===== config.mk =====
export PLATFORM = asap7
export DESIGN_NAME = pipe_alu_md_flat
export DESIGN_NICKNAME = d
export VERILOG_FILES = /design/src/rtl/pipe_alu_md_pkg.sv /design/src/rtl/pipe_alu_md_if.sv /design/src/rtl/pipe_alu_md_md_iter.sv /design/src/rtl/pipe_alu_md.sv /design/src/flat_wrapper.sv
export SDC_FILE = /design/constraint.sdc
export NUM_CORES = 1
export LEC_CHECK = 0
export ABC_AREA = 1
export BUFFER_PORTS_ARGS = -buffer_cell BUFx2_ASAP7_75t_R
export CORE_ASPECT_RATIO = 0.9
export CORE_UTILIZATION = 35
export CORNER = TC
export CTS_BUF_LIST = BUFx4_ASAP7_75t_R
export DETAILED_ROUTE_END_ITERATION = 7
export PLACE_DENSITY = 0.51
export SLEW_MARGIN = 20
export SYNTH_ARGS = -nofsm -noshare
export SYNTH_HDL_FRONTEND = slang
export SYNTH_SLANG_ARGS = --single-unit

===== constraint.sdc =====
# times in ps, capacitances in fF
create_clock -name i_clk -period 1170 [get_ports i_clk]
set_input_delay 351 -clock i_clk [delete_from_list [all_inputs] [get_ports i_clk]]
set_output_delay 351 -clock i_clk [all_outputs]
set_load 10 [all_outputs]

===== src/rtl/pipe_alu_md_pkg.sv =====
// Shared op-code constants and control-state encoding
// for the ALU / multiply-divide pipeline unit.
package pipe_alu_md_pkg;

   localparam logic [3:0] OP_ADD  = 4'h0;
   localparam logic [3:0] OP_SUB  = 4'h1;
   localparam logic [3:0] OP_RSV  = 4'h2;
   localparam logic [3:0] OP_AND  = 4'h3;
   localparam logic [3:0] OP_OR   = 4'h4;
   localparam logic [3:0] OP_XOR  = 4'h5;
   localparam logic [3:0] OP_NOR  = 4'h6;
   localparam logic [3:0] OP_SLTU = 4'h7;
   localparam logic [3:0] OP_SLT  = 4'h8;
   localparam logic [3:0] OP_SLL  = 4'h9;
   localparam logic [3:0] OP_SRL  = 4'hA;
   localparam logic [3:0] OP_SRA  = 4'hB;
   localparam logic [3:0] OP_GTZ  = 4'hC;
   localparam logic [3:0] OP_MULU = 4'hD;
   localparam logic [3:0] OP_DIVU = 4'hE;
   localparam logic [3:0] OP_DIV  = 4'hF;

   typedef enum logic [1:0] {
      ST_IDLE,
      ST_BUSY,
      ST_DONE
   } state_t;

endpackage


===== src/rtl/pipe_alu_md_if.sv =====
// Request/response bundle between a requester
// and the ALU / multiply-divide unit.
interface pipe_alu_md_if #(
   parameter int WIDTH = 32
);
   logic             i_Valid;
   logic [3:0]       i_ALUOp;
   logic [WIDTH-1:0] i_In1;
   logic [WIDTH-1:0] i_In2;
   logic             i_Flush;
   logic             o_Ready;
   logic             o_Valid;
   logic [WIDTH-1:0] o_Result;
   logic [WIDTH-1:0] o_ResultHi;
   logic             o_Zero;

   modport master (
      output i_Valid, i_ALUOp, i_In1, i_In2, i_Flush,
      input  o_Ready, o_Valid, o_Result, o_ResultHi, o_Zero
   );

   modport slave (
      input  i_Valid, i_ALUOp, i_In1, i_In2, i_Flush,
      output o_Ready, o_Valid, o_Result, o_ResultHi, o_Zero
   );
endinterface


===== src/rtl/pipe_alu_md_md_iter.sv =====
// Iterative datapath: shift-add multiply and restoring divide,
// one step per cycle; the final step is presented combinationally.
module md_iter
   import pipe_alu_md_pkg::*;
#(
   parameter int WIDTH = 32
) (
   input  logic             clk,
   input  logic             rst,
   input  logic             flush,
   input  logic             start,
   input  logic [3:0]       op,
   input  logic [WIDTH-1:0] a,
   input  logic [WIDTH-1:0] b,
   output logic             done,
   output logic [WIDTH-1:0] lo,
   output logic [WIDTH-1:0] hi
);
   localparam int CW = $clog2(WIDTH);
   localparam logic [CW-1:0] LAST = CW'(WIDTH - 1);

   logic             busy, is_mul, neg_q, neg_r, dz;
   logic [CW-1:0]    cnt;
   logic [WIDTH-1:0] acc, lo_q, opb, a_q;
   logic [WIDTH-1:0] acc_n, lo_n;
   logic [WIDTH:0]   sum, shf, diff;
   logic             sa, sb;

   assign sa = (op == OP_DIV) & a[WIDTH-1];
   assign sb = (op == OP_DIV) & b[WIDTH-1];

   assign sum  = {1'b0, acc} + (lo_q[0] ? {1'b0, opb} : '0);
   assign shf  = {acc, lo_q[WIDTH-1]};
   assign diff = shf - {1'b0, opb};

   always_comb begin
      acc_n = sum[WIDTH:1];
      lo_n  = {sum[0], lo_q[WIDTH-1:1]};
      if (!is_mul) begin
         acc_n = diff[WIDTH] ? shf[WIDTH-1:0] : diff[WIDTH-1:0];
         lo_n  = {lo_q[WIDTH-2:0], ~diff[WIDTH]};
      end
   end

   // divide works on magnitudes; signs are restored here
   always_comb begin
      lo = lo_n;
      hi = acc_n;
      if (!is_mul) begin
         if (dz) begin
            lo = '1;
            hi = a_q;
         end else begin
            lo = neg_q ? -lo_n : lo_n;
            hi = neg_r ? -acc_n : acc_n;
         end
      end
   end

   assign done = busy && (cnt == LAST);

   always_ff @(posedge clk or posedge rst) begin
      if (rst) begin
         busy   <= 1'b0;
         cnt    <= '0;
         is_mul <= 1'b0;
         neg_q  <= 1'b0;
         neg_r  <= 1'b0;
         dz     <= 1'b0;
         acc    <= '0;
         lo_q   <= '0;
         opb    <= '0;
         a_q    <= '0;
      end else if (flush) begin
         busy <= 1'b0;
         cnt  <= '0;
      end else if (start) begin
         busy   <= 1'b1;
         cnt    <= '0;
         is_mul <= (op == OP_MULU);
         neg_q  <= sa ^ sb;
         neg_r  <= sa;
         dz     <= (b == '0);
         acc    <= '0;
         lo_q   <= sa ? -a : a;
         opb    <= sb ? -b : b;
         a_q    <= a;
      end else if (busy) begin
         acc  <= acc_n;
         lo_q <= lo_n;
         if (done) begin
            busy <= 1'b0;
            cnt  <= '0;
         end else begin
            cnt <= cnt + 1'b1;
         end
      end
   end
endmodule


===== src/rtl/pipe_alu_md.sv =====
// ALU with single-cycle ops and an iterative
// multiply/divide path behind a valid/ready request port.
module pipe_alu_md
   import pipe_alu_md_pkg::*;
#(
   parameter int WIDTH = 32,
   parameter int SHW   = $clog2(WIDTH)
) (
   input  logic        i_clk,
   input  logic        i_rst,
   pipe_alu_md_if.slave bus
);
   state_t           state;
   logic             valid_q, ready, accept, multi, md_done;
   logic [WIDTH-1:0] a, b, alu, md_lo, md_hi, res_q, hi_q;
   logic [SHW-1:0]   sh;

   assign a      = bus.i_In1;
   assign b      = bus.i_In2;
   assign sh     = a[SHW-1:0];
   assign ready  = (state != ST_BUSY);
   assign multi  = (bus.i_ALUOp >= OP_MULU);
   assign accept = bus.i_Valid & ready & ~bus.i_Flush;

   assign bus.o_Ready    = ready;
   assign bus.o_Valid    = valid_q;
   assign bus.o_Result   = res_q;
   assign bus.o_ResultHi = hi_q;
   assign bus.o_Zero     = (res_q == '0);

   md_iter #(
      .WIDTH(WIDTH)
   ) u_md (
      .clk  (i_clk),
      .rst  (i_rst),
      .flush(bus.i_Flush),
      .start(accept & multi),
      .op   (bus.i_ALUOp),
      .a    (a),
      .b    (b),
      .done (md_done),
      .lo   (md_lo),
      .hi   (md_hi)
   );

   always_comb begin
      alu = '0;
      unique case (bus.i_ALUOp)
         OP_ADD:  alu = a + b;
         OP_SUB:  alu = a - b;
         OP_AND:  alu = a & b;
         OP_OR:   alu = a | b;
         OP_XOR:  alu = a ^ b;
         OP_NOR:  alu = ~(a | b);
         OP_SLTU: alu[0] = (a < b);
         OP_SLT:  alu[0] = ($signed(a) < $signed(b));
         OP_SLL:  alu = b << sh;
         OP_SRL:  alu = b >> sh;
         OP_SRA:  alu = $signed(b) >>> sh;
         OP_GTZ:  alu[0] = ($signed(a) > 0);
         default: alu = '0;
      endcase
   end

   always_ff @(posedge i_clk or posedge i_rst) begin
      if (i_rst) begin
         state   <= ST_IDLE;
         valid_q <= 1'b0;
         res_q   <= '0;
         hi_q    <= '0;
      end else if (bus.i_Flush) begin
         state   <= ST_IDLE;
         valid_q <= 1'b0;
      end else begin
         valid_q <= 1'b0;
         unique case (state)
            ST_BUSY: begin
               if (md_done) begin
                  state   <= ST_DONE;
                  valid_q <= 1'b1;
                  res_q   <= md_lo;
                  hi_q    <= md_hi;
               end
            end
            default: begin
               if (!accept) begin
                  state <= ST_IDLE;
               end else if (multi) begin
                  state <= ST_BUSY;
               end else begin
                  state   <= ST_DONE;
                  valid_q <= 1'b1;
                  res_q   <= alu;
                  hi_q    <= '0;
               end
            end
         endcase
      end
   end
endmodule


===== src/flat_wrapper.sv =====
// flat-port wrapper written by rule: the top's interface ports become plain ports
module pipe_alu_md_flat import pipe_alu_md_pkg::*;
#(
   parameter int WIDTH = 32,
   parameter int SHW   = $clog2(WIDTH)
)
  (i_clk, i_rst, bus_i_Valid, bus_i_ALUOp, bus_i_In1, bus_i_In2, bus_i_Flush, bus_o_Ready, bus_o_Valid, bus_o_Result, bus_o_ResultHi, bus_o_Zero);
  pipe_alu_md_if #(.WIDTH(WIDTH)) bus_i ();
  input  logic i_clk;
  input  logic i_rst;
  input wire logic [$bits(bus_i.i_Valid)-1:0] bus_i_Valid;
  input wire logic [$bits(bus_i.i_ALUOp)-1:0] bus_i_ALUOp;
  input wire logic [$bits(bus_i.i_In1)-1:0] bus_i_In1;
  input wire logic [$bits(bus_i.i_In2)-1:0] bus_i_In2;
  input wire logic [$bits(bus_i.i_Flush)-1:0] bus_i_Flush;
  output wire logic [$bits(bus_i.o_Ready)-1:0] bus_o_Ready;
  output wire logic [$bits(bus_i.o_Valid)-1:0] bus_o_Valid;
  output wire logic [$bits(bus_i.o_Result)-1:0] bus_o_Result;
  output wire logic [$bits(bus_i.o_ResultHi)-1:0] bus_o_ResultHi;
  output wire logic [$bits(bus_i.o_Zero)-1:0] bus_o_Zero;
  assign bus_i.i_Valid = bus_i_Valid;
  assign bus_i.i_ALUOp = bus_i_ALUOp;
  assign bus_i.i_In1 = bus_i_In1;
  assign bus_i.i_In2 = bus_i_In2;
  assign bus_i.i_Flush = bus_i_Flush;
  assign bus_o_Ready = bus_i.o_Ready;
  assign bus_o_Valid = bus_i.o_Valid;
  assign bus_o_Result = bus_i.o_Result;
  assign bus_o_ResultHi = bus_i.o_ResultHi;
  assign bus_o_Zero = bus_i.o_Zero;
  pipe_alu_md #(.WIDTH(WIDTH), .SHW(SHW)) u_core (.i_clk(i_clk), .i_rst(i_rst), .bus(bus_i));
endmodule

Yosys cells after proc, flatten, opt, wreduce, memory -nomap -nowiden

Index checks and enable logic that the tools add are counted.

Bits in registers: 205
Bits of input ports: 72
Output and inout port bits: 67
Word-level logic and storage cells: 115

Add/subtract/negate cells: 9
Magnitude comparators: 4
Equal/unequal tests: 19
Shift operators: 3
Multiplexer cells: 44
Bitwise gates (word level): 12
Reduce and logical (&&, ||, !) cells: 10

Operator list:

| cell                | count |
|---|---|
| $mux 32             | 24 |
| $pmux 31 s9         | 1 |
| $neg 32->32         | 4 |
| $logic_not 32->1    | 2 |
| $lt 32x32->1        | 2 |
| $add 32x32->33      | 1 |
| $sub 33x32->33      | 1 |
| $add 32x32->32      | 1 |
| $and 32x32->32      | 1 |
| $gt 32x1->1 const B | 1 |
| $not 32->32         | 1 |
| $or 32x32->32       | 1 |
| $shl 32x5->32       | 1 |
| $shr 32x5->32       | 1 |
| $sshr 32x5->32      | 1 |
| $sub 32x32->32      | 1 |
| $xor 32x32->32      | 1 |
| $eq 4x4->1 const B  | 7 |
| $mux 5              | 4 |
| $eq 4x3->1 const B  | 4 |
| $pmux 1 s12         | 1 |
| $mux 2              | 5 |
| $mux 1              | 9 |
| $add 5x1->5 const B | 1 |
| 17 further kinds    | 25 |

Longest topological paths before layout

Gate-level depths: netlist (run 1).

Depth after elaboration: 9
Mapped depth: 26
Depth with buffers taken out: 24

Cells and area by module

Synthesis (run 1) repeated with hierarchy kept, for this count alone.

Cell total of the unflattened synthesis: 4,955
Area, all modules: 533.818 um^2

By module, submodules not included:

| module      | instances | cells each | area each (um^2) | seq. area each (um^2) |
|---|---|---|---|---|
| md_iter     | 1         | 2,654      | 290.011          | 52.313 |
| pipe_alu_md | 1         | 2,301      | 243.807          | 25.398 |

Worst setup path after synthesis (run 1)

OpenSTA, ideal clock, no wires.

Path kind: input port to flip-flop
Start point: in bus_i_In1[0]
End point: reg u_core.res_q[0], in the netlist u_core.bus.o_Result[0]
Setup time: 8.8 ps
Arrival time: 983.6 ps
Required time: 1,161.2 ps
Path slack: 177.5 ps
Stages on the path: 26
Buffers on the path: 2
Cells stage by stage: BUFx2 INVx1 BUFx2 NAND2x1 FAx1 FAx1 AO21x1 AND2x2 OA21x2 AOI21x1 OAI21x1 AOI21x1 OAI21x1 AOI21x1 OAI21x1 INVx1 OR3x1 OA211x2 FAx1 INVx1 AO32x1 OR3x1 OR5x1 NOR2x1 AO21x1 NAND2x1

Cells in the longest elaborated chain, start to end: 6
Elaborated cells between the ends (all ways): 16
Classes of those cells: add/sub: 2; order compare: 3; shift: 3; mux: 4; bitwise: 4

Ends and longest elaborated chain:

| what                                                                   | line               | RTL |
|---|---|---|
| start, declared                                                        | flat_wrapper.sv:13 | `input wire logic [$bits(bus_i.i_In1)-1:0] bus_i_In1;` |
| parallel branches: the longest is 2 deep, another holds $sub 32x32->32 | -                  |  |
| $pmux 1 s12 *                                                          | pipe_alu_md.sv:48  | `unique case (bus.i_ALUOp)` |
| $mux 32 *                                                              | pipe_alu_md.sv:88  | `end else if (multi) begin` |
| $mux 32 *                                                              | pipe_alu_md.sv:86  | `if (!accept) begin` |
| $mux 32 *                                                              | pipe_alu_md.sv:76  | `unique case (state)` |
| end signal, assigned                                                   | pipe_alu_md.sv:81  | `res_q <= md_lo;` |
| end signal, assigned                                                   | pipe_alu_md.sv:93  | `res_q <= alu;` |
| end, declared                                                          | pipe_alu_md.sv:15  | `logic [WIDTH-1:0] a, b, alu, md_lo, md_hi, res_q, hi_q;` |

Mark *: on every way between the ends. The select of a mux whose other input is x is not followed.
A chain may end at the register's enable or synchronous reset.

Worst setup path in the final report (run 1)

Start point: in bus_i_In1[0]
End point: reg u_core.u_md.lo_q[30]

Cells in the longest elaborated chain, start to end: 3

Ends and longest elaborated chain:

| what                 | line                      | RTL |
|---|---|---|
| $neg 32->32          | pipe_alu_md_md_iter.sv:85 | `lo_q <= sa ? -a : a;` |
| $mux 32              | pipe_alu_md_md_iter.sv:85 |  |
| $mux 32              | pipe_alu_md_md_iter.sv:77 | `end else if (start) begin` |
| end signal, assigned | pipe_alu_md_md_iter.sv:85 |  |
| end signal, assigned | pipe_alu_md_md_iter.sv:90 | `lo_q <= lo_n;` |
| end, declared        | pipe_alu_md_md_iter.sv:24 | `logic [WIDTH-1:0] acc, lo_q, opb, a_q;` |

Every way passes these cells.

==> flow_summary.json, run 1 <==
{
  "crit_top_cell": "NOR2x1",
  "m4_usage_pct": 3.268,
  "critPathCaptureType": "register",
  "synth_area_leader_cell": "DFFASRHQNx1",
  "yosysUniqueCellTypes": 50,
  "diodes": 0,
  "reg2reg_slack_ps": 378,
  "gp_congestion": 0.6557,
  "nets": 4650,
  "synth_flop_cell": "DFFASRHQNx1",
  "row_count": 127,
  "synth_top_area_share_pct": 16.71,
  "pwr_density_cell_mw_per_mm2": 3967,
  "io_pins": 139,
  "holdWs_ps": 57.37,
  "hold_class": "reg2reg",
  "synth_warnings": 1,
  "power_uw": 1928,
  "power_leakage_uw": 0.3833,
  "postCtsSetupRepairBufs": 0,
  "core_area_sq_mm": 0.001317,
  "fillCellCount": 7184,
  "routed_wl_um": 16830,
  "numCtsBuffers": 42,
  "cts.sink_count": 205,
  "status": "complete, no violations",
  "grt_max_degree": 124,
  "drc": 0,
  "pwr-share-seq_pct": 15.3,
  "fp.dieH_um": 36.58,
  "layout-drive-gt1-share_pct": 20.65,
  "place_hpwl_um": 13580,
  "area_growth_pct": 4.508,
  "portBuffers": 138,
  "clock_latency_ps": 113,
  "cp_max_fo": 46,
  "max_slew_margin_pct": 17.40,
  "p_int_uw": 830.7,
  "synth_area_sq_um": 465.1,
  "synth.avg_cell_area_sq_um": 0.1063,
  "p_switching_uw": 1097,
  "synthTopCellsByArea": "DFFASRHQNx1 17%, NOR2x1 9.8%, AO21x1 9.1%",
  "wl_per_cell_um": 3.429,
  "cap_violations": 0,
  "tritoncts": "built",
  "cts_hold_buffers": 0,
  "grt_pass1_wl_um": 23300,
  "grt_overflow": 0,
  "worst_pin_slew_ps": 264.3,
  "cts_max_path_buffers": 3,
  "grt_usage_pct": 13.24,
  "cp-start-kind": "input pin",
  "die-area_sq_mm": 0.001479,
  "fin_setup_tns_ps": 0,
  "syn_inst": 4376,
  "die_w_um": 40.42,
  "fin_skew_ps": 13.30,
  "grt_use_m2_pct": 32.50,
  "period_minus_slack_ps": 936.1,
  "vias": 41140,
  "cts-resized-gates": 0,
  "fin_crit_sh_pct": 80.01,
  "grt_util_m3_pct": 26.27,
  "slew_violations": 0,
  "htreeDepth": 2,
  "worstPathArrival_ps": 1020,
  "cp_cell_sequence": "BUFx2 -> BUFx3 -> NOR2x1 -> NAND2x1 -> OR3x1 -> NOR2x1 -> AND3x1 -> NAND2x1 -> NOR2x1 -> NAND2x1 -> NOR2x1 -> NAND2x1 -> OR3x1 -> NOR2x1 -> NAND3x1 -> INVx2 -> NAND2x2 -> NOR2x2 -> NAND2x1 -> OAI21x1 -> AND2x2 -> NOR2x1",
  "cp.required_ps": 1254,
  "viasPerCell": 8.383,
  "dr.pass1.iters": 7,
  "vdd_drop_max_v": 0.002143,
  "worst_slack_ps": 233.9,
  "path_class": "in2reg",
  "first_global_vias": 33950,
  "place_ws_ps": 175.1,
  "clkPwrFrac_pct": 8.9,
  "dpl_cell_area_sq_um": 478.5,
  "finalHoldViolCount": 0,
  "root_buffer": "BUFx4",
  "cp_slowest_stage_delay_ps": 71,
  "synthArstFlopShare_pct": 100.0,
  "rsz0062_at_grt": "false",
  "switching_share_pct": 56.90,
  "clk_pin_slew_ps": 16,
  "synth_seq_cells": 205,
  "combPwrFrac_pct": 75.7,
  "fmax_mhz": 1068,
  "start_util_pct": 35.32,
  "postRouteAntennaNets": 0,
  "crit_slowest_cell": "NOR2x1",
  "grt.busiest_layer": "M2",
  "synth.yosys.seq_area_share_pct": 16.71,
  "final-setup-viol-count": 0,
  "drtIter0Drc": 863,
  "design_area_sq_um": 486.0
}
-- state kept, by name (all words and copies together), names as in the netlist --
name	cells
u_core.bus.o_Result	32
u_core.bus.o_ResultHi	32
u_core.bus.o_Valid	1
u_core.state	2
u_core.u_md.a_q	32
u_core.u_md.acc	32
u_core.u_md.busy	1
u_core.u_md.cnt	5
u_core.u_md.dz	1
u_core.u_md.is_mul	1
u_core.u_md.lo_q	32
u_core.u_md.neg_q	1
u_core.u_md.neg_r	1
u_core.u_md.opb	32
-- cells in the mapped netlist (3+ instances only) --
cell,number
OR2x2,9
AND2x2,264
NAND3x1,30
OA22x2,7
NAND2x1,444
AO21x1,484
INVx1,637
OR3x1,102
NOR2x1,520
OA211x2,29
XNOR2x2,38
AND3x1,113
NOR2x2,17
AO32x1,36
BUFx2,197
NAND2x2,23
AOI22x1,28
MAJx2,5
AOI221x1,11
INVx2,13
AO221x1,29
FAx1,7
OR4x1,14
DFFASRHQNx1,205
AND5x1,17
AOI21x1,339
AO22x1,51
NOR3x1,16
BUFx6f,11
BUFx3,11
OA21x2,173
BUFx4f,3
XOR2x2,118
OAI21x1,303
AND4x1,14
OAI22x1,30
OR5x1,9
AOI211x1,3
-- cells in the final DEF (no fill, tap or decap), types with 17 or more instances in the layout --
cell type | netlist | final
INVx1 | 637 | 629
NOR2x1 | 520 | 520
AO21x1 | 484 | 484
NAND2x1 | 444 | 444
AOI21x1 | 339 | 339
OAI21x1 | 303 | 303
AND2x2 | 264 | 264
DFFASRHQNx1 | 205 | 205
TIEHIx1 | 1 | 205
OA21x2 | 173 | 173
BUFx2 | 197 | 138
XOR2x2 | 118 | 118
AND3x1 | 113 | 113
OR3x1 | 102 | 102
BUFx4 | 0 | 53
AO22x1 | 51 | 51
XNOR2x2 | 38 | 38
AO32x1 | 36 | 36
NAND3x1 | 30 | 30
OAI22x1 | 30 | 30
AO221x1 | 29 | 29
OA211x2 | 29 | 29
AOI22x1 | 28 | 28
INVx2 | 13 | 27
BUFx3 | 11 | 24
NAND2x2 | 23 | 23
NOR2x2 | 17 | 17
AND5x1 | 17 | 17
-- routing by layer --
metal  share of wire, %  wire length, um  vias to the layer above
M7                    0                0                        -
M2                   39             6635                    23490
M3                   47             7991                     2706
M4                   10             1737                      284
M6               0.0059                1                        0
M1                    -                -                    14660
M5                  2.8              464                        2
-- cells by family (layout without fill, tap and decap cells) --
family	after synthesis	in the layout	share of synthesized area [%]
and+or+nand+nor	1596	1596	31.56
buffers and inverters	878	888	10.07
other	1	205	0.009405
DFF	205	205	16.71
adders and majority gates	12	12	0.4483
xor gates and xnor gates	159	159	5.493
AOI/OAI and AO/OA	1525	1525	35.71
-- per-stage QoR --
step | utilization, % | std cells
floorplan | - | 4580
global placement | 36.35 | 4840
detailed placement | 36.35 | 4840
CTS | 36.81 | 4903
global route | 36.92 | 4908
finish | 36.92 | 4908
-- path summary, 6_finish.rpt --
| path | from | end | cells past startpoint |
|---|---|---|---|
| setup / recovery | bus_i_In1[0] | u_core.u_md.lo_q[30] | 22 |
| hold / removal | u_core.bus.o_ResultHi[1] | u_core.bus.o_ResultHi[1] | 1 |
| setup reg to reg | u_core.u_md.lo_q[31] | u_core.bus.o_ResultHi[28] | 24 |
| hold reg to reg | u_core.bus.o_ResultHi[1] | u_core.bus.o_ResultHi[1] | 1 |
| max in group asynchronous | i_rst | u_core.u_md.lo_q[19] | 4 |
| min in group asynchronous | i_rst | u_core.state[1] | 2 |
-- area by class of cell --
type / count / area, sq um / share of cell area [%]
Multi-Input combinational cell: 3292 / 340.5 / 70.06
Sequential cell: 205 / 77.71 / 15.99
Inverter: 652 / 28.94 / 5.955
Timing Repair Buffer: 173 / 14.58 / 3.000
Tap cell: 318 / 9.273 / 1.908
Tie cell: 205 / 8.967 / 1.845
Clock buffer: 53 / 5.409 / 1.113
Clock inverter: 10 / 0.6561 / 0.1350
-- power groups by stage --
| stage | sequential (uW) | combinational (uW) | clock (uW) |
|---|---|---|---|
| finish | 296 | 1460 | 172 |
| global route | 298 | 1520 | 183 |
| CTS | 294 | 1450 | 173 |
| detailed placement | 297 | 1450 | 0 |
| global placement | 298 | 1440 | 0 |
| floorplan | 272 | 1290 | 0 |
-- worst max-delay path, delay by kind of cell --
family	cells	cell delay (ps)
and+or+nand+nor	18	522
buffers and inverters	3	84
AOI/OAI and AO/OA	1	18
No activity file was read; power rests on OpenSTA's default activity.
==> inputs of run 2 (changes only) <==
Settings changed: ABC_AREA 1 to 0.
Clock period 1170 ps to 870 ps, I/O delays scaled along.
==> run 2 against run 1 <==
Net effect: sequential power up 41%; combinational power up 32%; via count up 2.4%; global-route usage about the same; power up 35%; hold slack worse by 0.94 ps; largest cell class unchanged.
==> flow_summary.json, run 2 <==
{
  "postRouteAntennaNets": 0,
  "die-area_sq_mm": 0.001444,
  "wl_per_cell_um": 3.679,
  "period_minus_slack_ps": 837.3,
  "layout-drive-gt1-share_pct": 38.00,
  "synth_area_leader_cell": "DFFASRHQNx1",
  "synthMostInstantiatedCell": "AO21x1",
  "numCtsBuffers": 44,
  "fin_setup_tns_ps": 0,
  "nets": 4285,
  "synth.avg_cell_area_sq_um": 0.1141,
  "final-setup-viol-count": 0,
  "wl_m2_um": 6746,
  "gp_congestion": 0.6625,
  "grt_usage_pct": 13.26,
  "first_global_vias": 33660,
  "diodes": 0,
  "hold_class": "reg2reg",
  "power_leakage_uw": 0.3844,
  "wl_m3_um": 7595,
  "start_util_pct": 35.16,
  "vias": 42130,
  "slew_violations": 0,
  "yosysUniqueCellTypes": 42,
  "row_count": 126,
  "cp.required_ps": 953,
  "grt_overflow": 0,
  "rsz0062_at_grt": "false",
  "final_cell_mix": "471 x AO21x1, 297 x INVx1, 270 x AND2x2, 238 x NAND2x1, 224 x XNOR2x2",
  "synthTopCellsByArea": "DFFASRHQNx1 17%, AO21x1 9.1%, XNOR2x2 7.9%",
  "area_growth_pct": 6.238,
  "synth_top_area_share_pct": 17.14,
  "cts.sink_count": 205,
  "htreeDepth": 2,
  "synth.yosys.seq_area_share_pct": 17.14,
  "vdd_drop_max_v": 0.001821,
  "synth_warnings": 1,
  "cts_hold_buffers": 0,
  "place_ws_ps": -69.17,
  "postCtsSetupRepairBufs": 0,
  "cap_violations": 0,
  "io_pins": 139,
  "tritoncts": "built",
  "cp_max_fo": 3,
  "clk_pin_slew_ps": 17,
  "fillCellCount": 6943,
  "fp.dieH_um": 36.15,
  "finalHoldViolCount": 0,
  "mostFrequentLayoutCell": "AO21x1",
  "die_w_um": 39.94,
  "path_class": "in2reg",
  "root_buffer": "BUFx4",
  "synthArstFlopShare_pct": 100.0,
  "cp-start-kind": "input pin",
  "clock_latency_ps": 109,
  "synth_seq_cells": 205,
  "synth_common_cells": "471 x AO21x1, 354 x BUFx2, 301 x INVx1, 270 x AND2x2, 239 x NAND2x1",
  "cts-resized-gates": 0,
  "syn_inst": 3974,
  "worst_pin_slew_ps": 283.4,
  "drc": 0,
  "worstPathArrival_ps": 920,
  "critPathCaptureType": "register",
  "cts_max_path_buffers": 3,
  "max_slew_margin_pct": 11.43,
  "drtIter0Drc": 1268,
  "pwr_density_cell_mw_per_mm2": 5399,
  "synth_area_sq_um": 453.4,
  "dr.pass1.iters": 4,
  "wl_m4_um": 2022,
  "fmax_mhz": 1194,
  "grt_pass1_wl_um": 23150,
  "synth_flop_cell": "DFFASRHQNx1",
  "fin_crit_sh_pct": 96.24,
  "worst_slack_ps": 32.70,
  "core_area_sq_mm": 0.001290,
  "grt_max_degree": 131,
  "portBuffers": 138,
  "routed_wl_um": 16760,
  "viasPerCell": 9.248,
  "fin_skew_ps": 9.287,
  "place_hpwl_um": 12780,
  "status": "complete, no violations"
}
## run 2: layout make-up
class | count | area (sq um) | share of cell area (%)
Multi-Input combinational cell | 3111 | 336.8 | 69.91
Tie cell | 205 | 8.967 | 1.861
Tap cell | 316 | 9.215 | 1.913
Inverter | 301 | 13.36 | 2.772
Clock inverter | 24 | 1.458 | 0.3027
Timing Repair Buffer | 338 | 28.53 | 5.923
Sequential cell | 205 | 77.71 | 16.13
Clock buffer | 56 | 5.715 | 1.186
## run 2: path summary, 6_finish.rpt
kind	from	endpoint	slack [ps]	cells past startpoint
setup / recovery	bus_i_In2[0]	u_core.bus.o_Result[0]	33	23
hold / removal	u_core.bus.o_ResultHi[29]	u_core.bus.o_ResultHi[29]	56	1
setup reg to reg	u_core.u_md.opb[1]	u_core.bus.o_ResultHi[30]	66	17
hold reg to reg	u_core.bus.o_ResultHi[29]	u_core.bus.o_ResultHi[29]	56	1
max in group asynchronous	i_rst	u_core.u_md.opb[5]	524	3
min in group asynchronous	i_rst	u_core.u_md.a_q[21]	177	2
## run 2: report_power, final
part	switching (uW)	internal (uW)
Combinational	1030	906
Clock	129	121
Sequential	95.3	321
Total	1250	1350
## run 2: per-stage QoR
step	total power (uW)	utilization (%)	cell area, sq um	cells	hold WS (ps)
floorplan	2028	-	463.5	4178	54.75
global placement	2324	36.80	474.6	4476	56.81
detailed placement	2324	36.80	474.6	4476	57.60
CTS	2578	37.35	481.7	4556	57.13
global route	2682	37.35	481.7	4556	58.75
finish	2601	37.35	481.7	4556	56.43
## run 2: kinds of logic after synthesis
group / after synthesis / share of synthesized area, %
xor+xnor: 279 / 9.868
simple gates: 1394 / 28.05
fa+ha+maj: 79 / 2.399
other cells: 1 / 0.009646
buf+inv: 657 / 8.633
flops: 205 / 17.14
compound gates: 1359 / 33.90
## run 2: metal layers
| layer | track usage [%] | part of all wire (%) |
|---|---|---|
| M7 | 0 | 0 |
| M6 | 0 | 0 |
| M5 | 2.166 | 2.4 |
| M4 | 3.968 | 12 |
| M3 | 24.91 | 45 |
| M2 | 33.70 | 40 |
## run 2: worst max-delay path: stages
cell and delay, ps:
BUFx2 23, NAND2x2 15, FAx1 40, FAx1 41, MAJx2 38, MAJx2 29, AO31x2 26, AO21x1 27
AO32x1 38, AO221x1 44, AO221x1 41, AO32x1 36, AOI21x1 13, MAJx2 26, MAJx2 25, MAJx2 26
FAx1 22, INVx1 23, AO32x1 29, NOR2x1 11, OA211x2 44, AND4x1 19, AOI221x1 15
==> inputs of run 3 (changes only) <==
Settings changed: GPL_ROUTABILITY_DRIVEN from default to 1, MAX_ROUTING_LAYER from default to M5.
==> run 3 against run 2 <==
Net effect: power fell by 0.35%; via count fell by 1.2%; sequential power barely moved; core utilization rose by 0.11 points; hold slack got worse by 0.096 ps; fmax rose by 1.0%; setup slack improved by 8.4 ps; final area rose by 0.30%; global-route usage rose by 4.0 points; clock skew fell by 0.34 ps.
==> flow_summary.json, run 3 (same netlist as run 2, synthesis figures left out) <==
{
  "vdd_drop_max_v": 0.001798,
  "wl_per_cell_um": 3.681,
  "cp_max_fo": 3,
  "slew_violations": 0,
  "diodes": 0,
  "grt_overflow": 0,
  "gp_congestion": 0.7494,
  "hold_class": "reg2reg",
  "fin_crit_sh_pct": 95.27,
  "nets": 4288,
  "crit_slowest_cell": "OA211x2",
  "row_count": 126,
  "pwr_density_cell_mw_per_mm2": 5364,
  "clock_latency_ps": 110,
  "clk_pin_slew_ps": 18,
  "worstReg2RegStart": "u_core.u_md.opb[1]",
  "root_buffer": "BUFx4",
  "grt_usage_pct": 17.23,
  "max_slew_margin_pct": 11.39,
  "postRouteAntennaNets": 0,
  "first_global_vias": 33700,
  "design_area_sq_um": 483.2,
  "portBuffers": 138,
  "die_w_um": 39.94,
  "path_class": "in2reg",
  "drc": 0,
  "drtIter0Drc": 1213,
  "reg2reg_to": "u_core.bus.o_ResultHi[30]",
  "fin_skew_ps": 8.948,
  "crit_end": "u_core.bus.o_Result[0]",
  "routed_wl_um": 16750,
  "io_pins": 139,
  "die-area_sq_mm": 0.001444,
  "period_minus_slack_ps": 828.9,
  "area_growth_pct": 6.553,
  "final-setup-viol-count": 0,
  "seq_area_sq_um": 77.71,
  "layout-drive-gt1-share_pct": 37.91,
  "worst_pin_slew_ps": 283.5,
  "mostFrequentLayoutCell": "AO21x1",
  "dr.pass1.iters": 4,
  "power_leakage_uw": 0.3876,
  "place_hpwl_um": 12730,
  "status": "complete, no violations",
  "cp.required_ps": 956,
  "cts_hold_buffers": 0,
  "grt_max_degree": 131,
  "core_area_sq_mm": 0.001290,
  "grt_pass1_wl_um": 23210,
  "final_cell_mix": "471 x AO21x1, 297 x INVx1, 270 x AND2x2, 238 x NAND2x1, 224 x XNOR2x2",
  "fmax_mhz": 1206,
  "finalHoldViolCount": 0,
  "htreeDepth": 2,
  "vias": 41620,
  "fin_setup_tns_ps": 0,
  "reg2reg_depth": 17,
  "critPathCaptureType": "register",
  "viasPerCell": 9.148,
  "rsz0062_at_grt": "false",
  "numCtsBuffers": 43,
  "fillCellCount": 6862,
  "cts.sink_count": 205,
  "tritoncts": "built",
  "reg2reg_slack_ps": 78,
  "cp_slowest_stage_delay_ps": 43,
  "crit_top_cell": "MAJx2",
  "cts_max_path_buffers": 3,
  "dpl_cell_area_sq_um": 474.7,
  "fp.dieH_um": 36.15,
  "cp_cell_sequence": "BUFx2 -> NAND2x2 -> FAx1 -> FAx1 -> MAJx2 -> MAJx2 -> AO31x2 -> AO21x1 -> AO32x1 -> AO221x1 -> AO221x1 -> AO32x1 -> AOI21x1 -> MAJx2 -> MAJx2 -> MAJx2 -> FAx1 -> INVx1 -> AO32x1 -> NOR2x1 -> OA211x2 -> AND4x1 -> AOI221x1",
  "worstSetupStartpoint": "bus_i_In2[0]",
  "postCtsSetupRepairBufs": 0,
  "start_util_pct": 35.16,
  "cts-resized-gates": 0,
  "worst_slack_ps": 41.14,
  "cap_violations": 0,
  "cp-start-kind": "input pin",
  "multi_input_area_sq_um": 336.8,
  "place_ws_ps": -62.74,
  "worstPathArrival_ps": 915,
  "worstHoldStart": "u_core.bus.o_ResultHi[22]"
}
-- run 3: cell types whose count changed in the layout (fill, tap and decap cells not counted), sizes merged --
cell | before | now
INV | 325 | 319
-- run 3: worst min-delay path by stage --
stage,endpoint,cells after the start,slack (ps)
2_1_floorplan,u_core.bus.o_ResultHi[22],1,55
3_3_place_gp,u_core.bus.o_ResultHi[22],1,57
3_5_place_dp,u_core.bus.o_ResultHi[22],1,57
4_1_cts,u_core.bus.o_ResultHi[22],1,57
5_1_grt,u_core.bus.o_ResultHi[22],1,58
6_report,u_core.bus.o_ResultHi[22],1,56
-- run 3: layout make-up --
type | instances | area share, %
Clock inverter | 18 | 0.2233
Multi-Input combinational cell | 3111 | 69.70
Sequential cell | 205 | 16.08
Inverter | 301 | 2.764
Tie cell | 205 | 1.856
Clock buffer | 52 | 1.098
Timing Repair Buffer | 342 | 6.364
Tap cell | 316 | 1.907
-- run 3: metal layers --
metal	track usage [%]	share of wire (%)	up-vias	wire, um
M3	25.15	46	3063	7658
M6	-	0	0	0
M7	-	0	-	0
M4	4.426	12	292	2011
M2	33.18	40	23780	6728
M1	-	-	14480	-
M5	1.909	2.1	0	351
-- run 3: worst max-delay path: cells and delay by family --
kind	cells	cell delay, ps
AO/OA/AOI/OAI	10	313
adder cells (fa/ha/maj)	8	241
buffers and inverters	2	46
AND/OR/NAND/NOR	3	45
-- run 3: where the power goes --
| part | leakage (uW) | switching, uW | internal [uW] | total [uW] |
|---|---|---|---|---|
| logic | 0.345 | 1030 | 911 | 1940 |
| registers | 0.0350 | 96.3 | 321 | 417 |
| clock network | 0.00718 | 124 | 111 | 235 |
-- run 3: stage by stage --
stage	util, %	std cells	hold WS, ps	total power [uW]
after global routing	37.46	4550	58.08	2674
after detailed placement	36.81	4475	57.30	2324
after floorplan	-	4178	54.75	2028
after global placement	36.81	4475	56.95	2323
final	37.46	4550	56.34	2592
after CTS	37.30	4545	56.88	2562
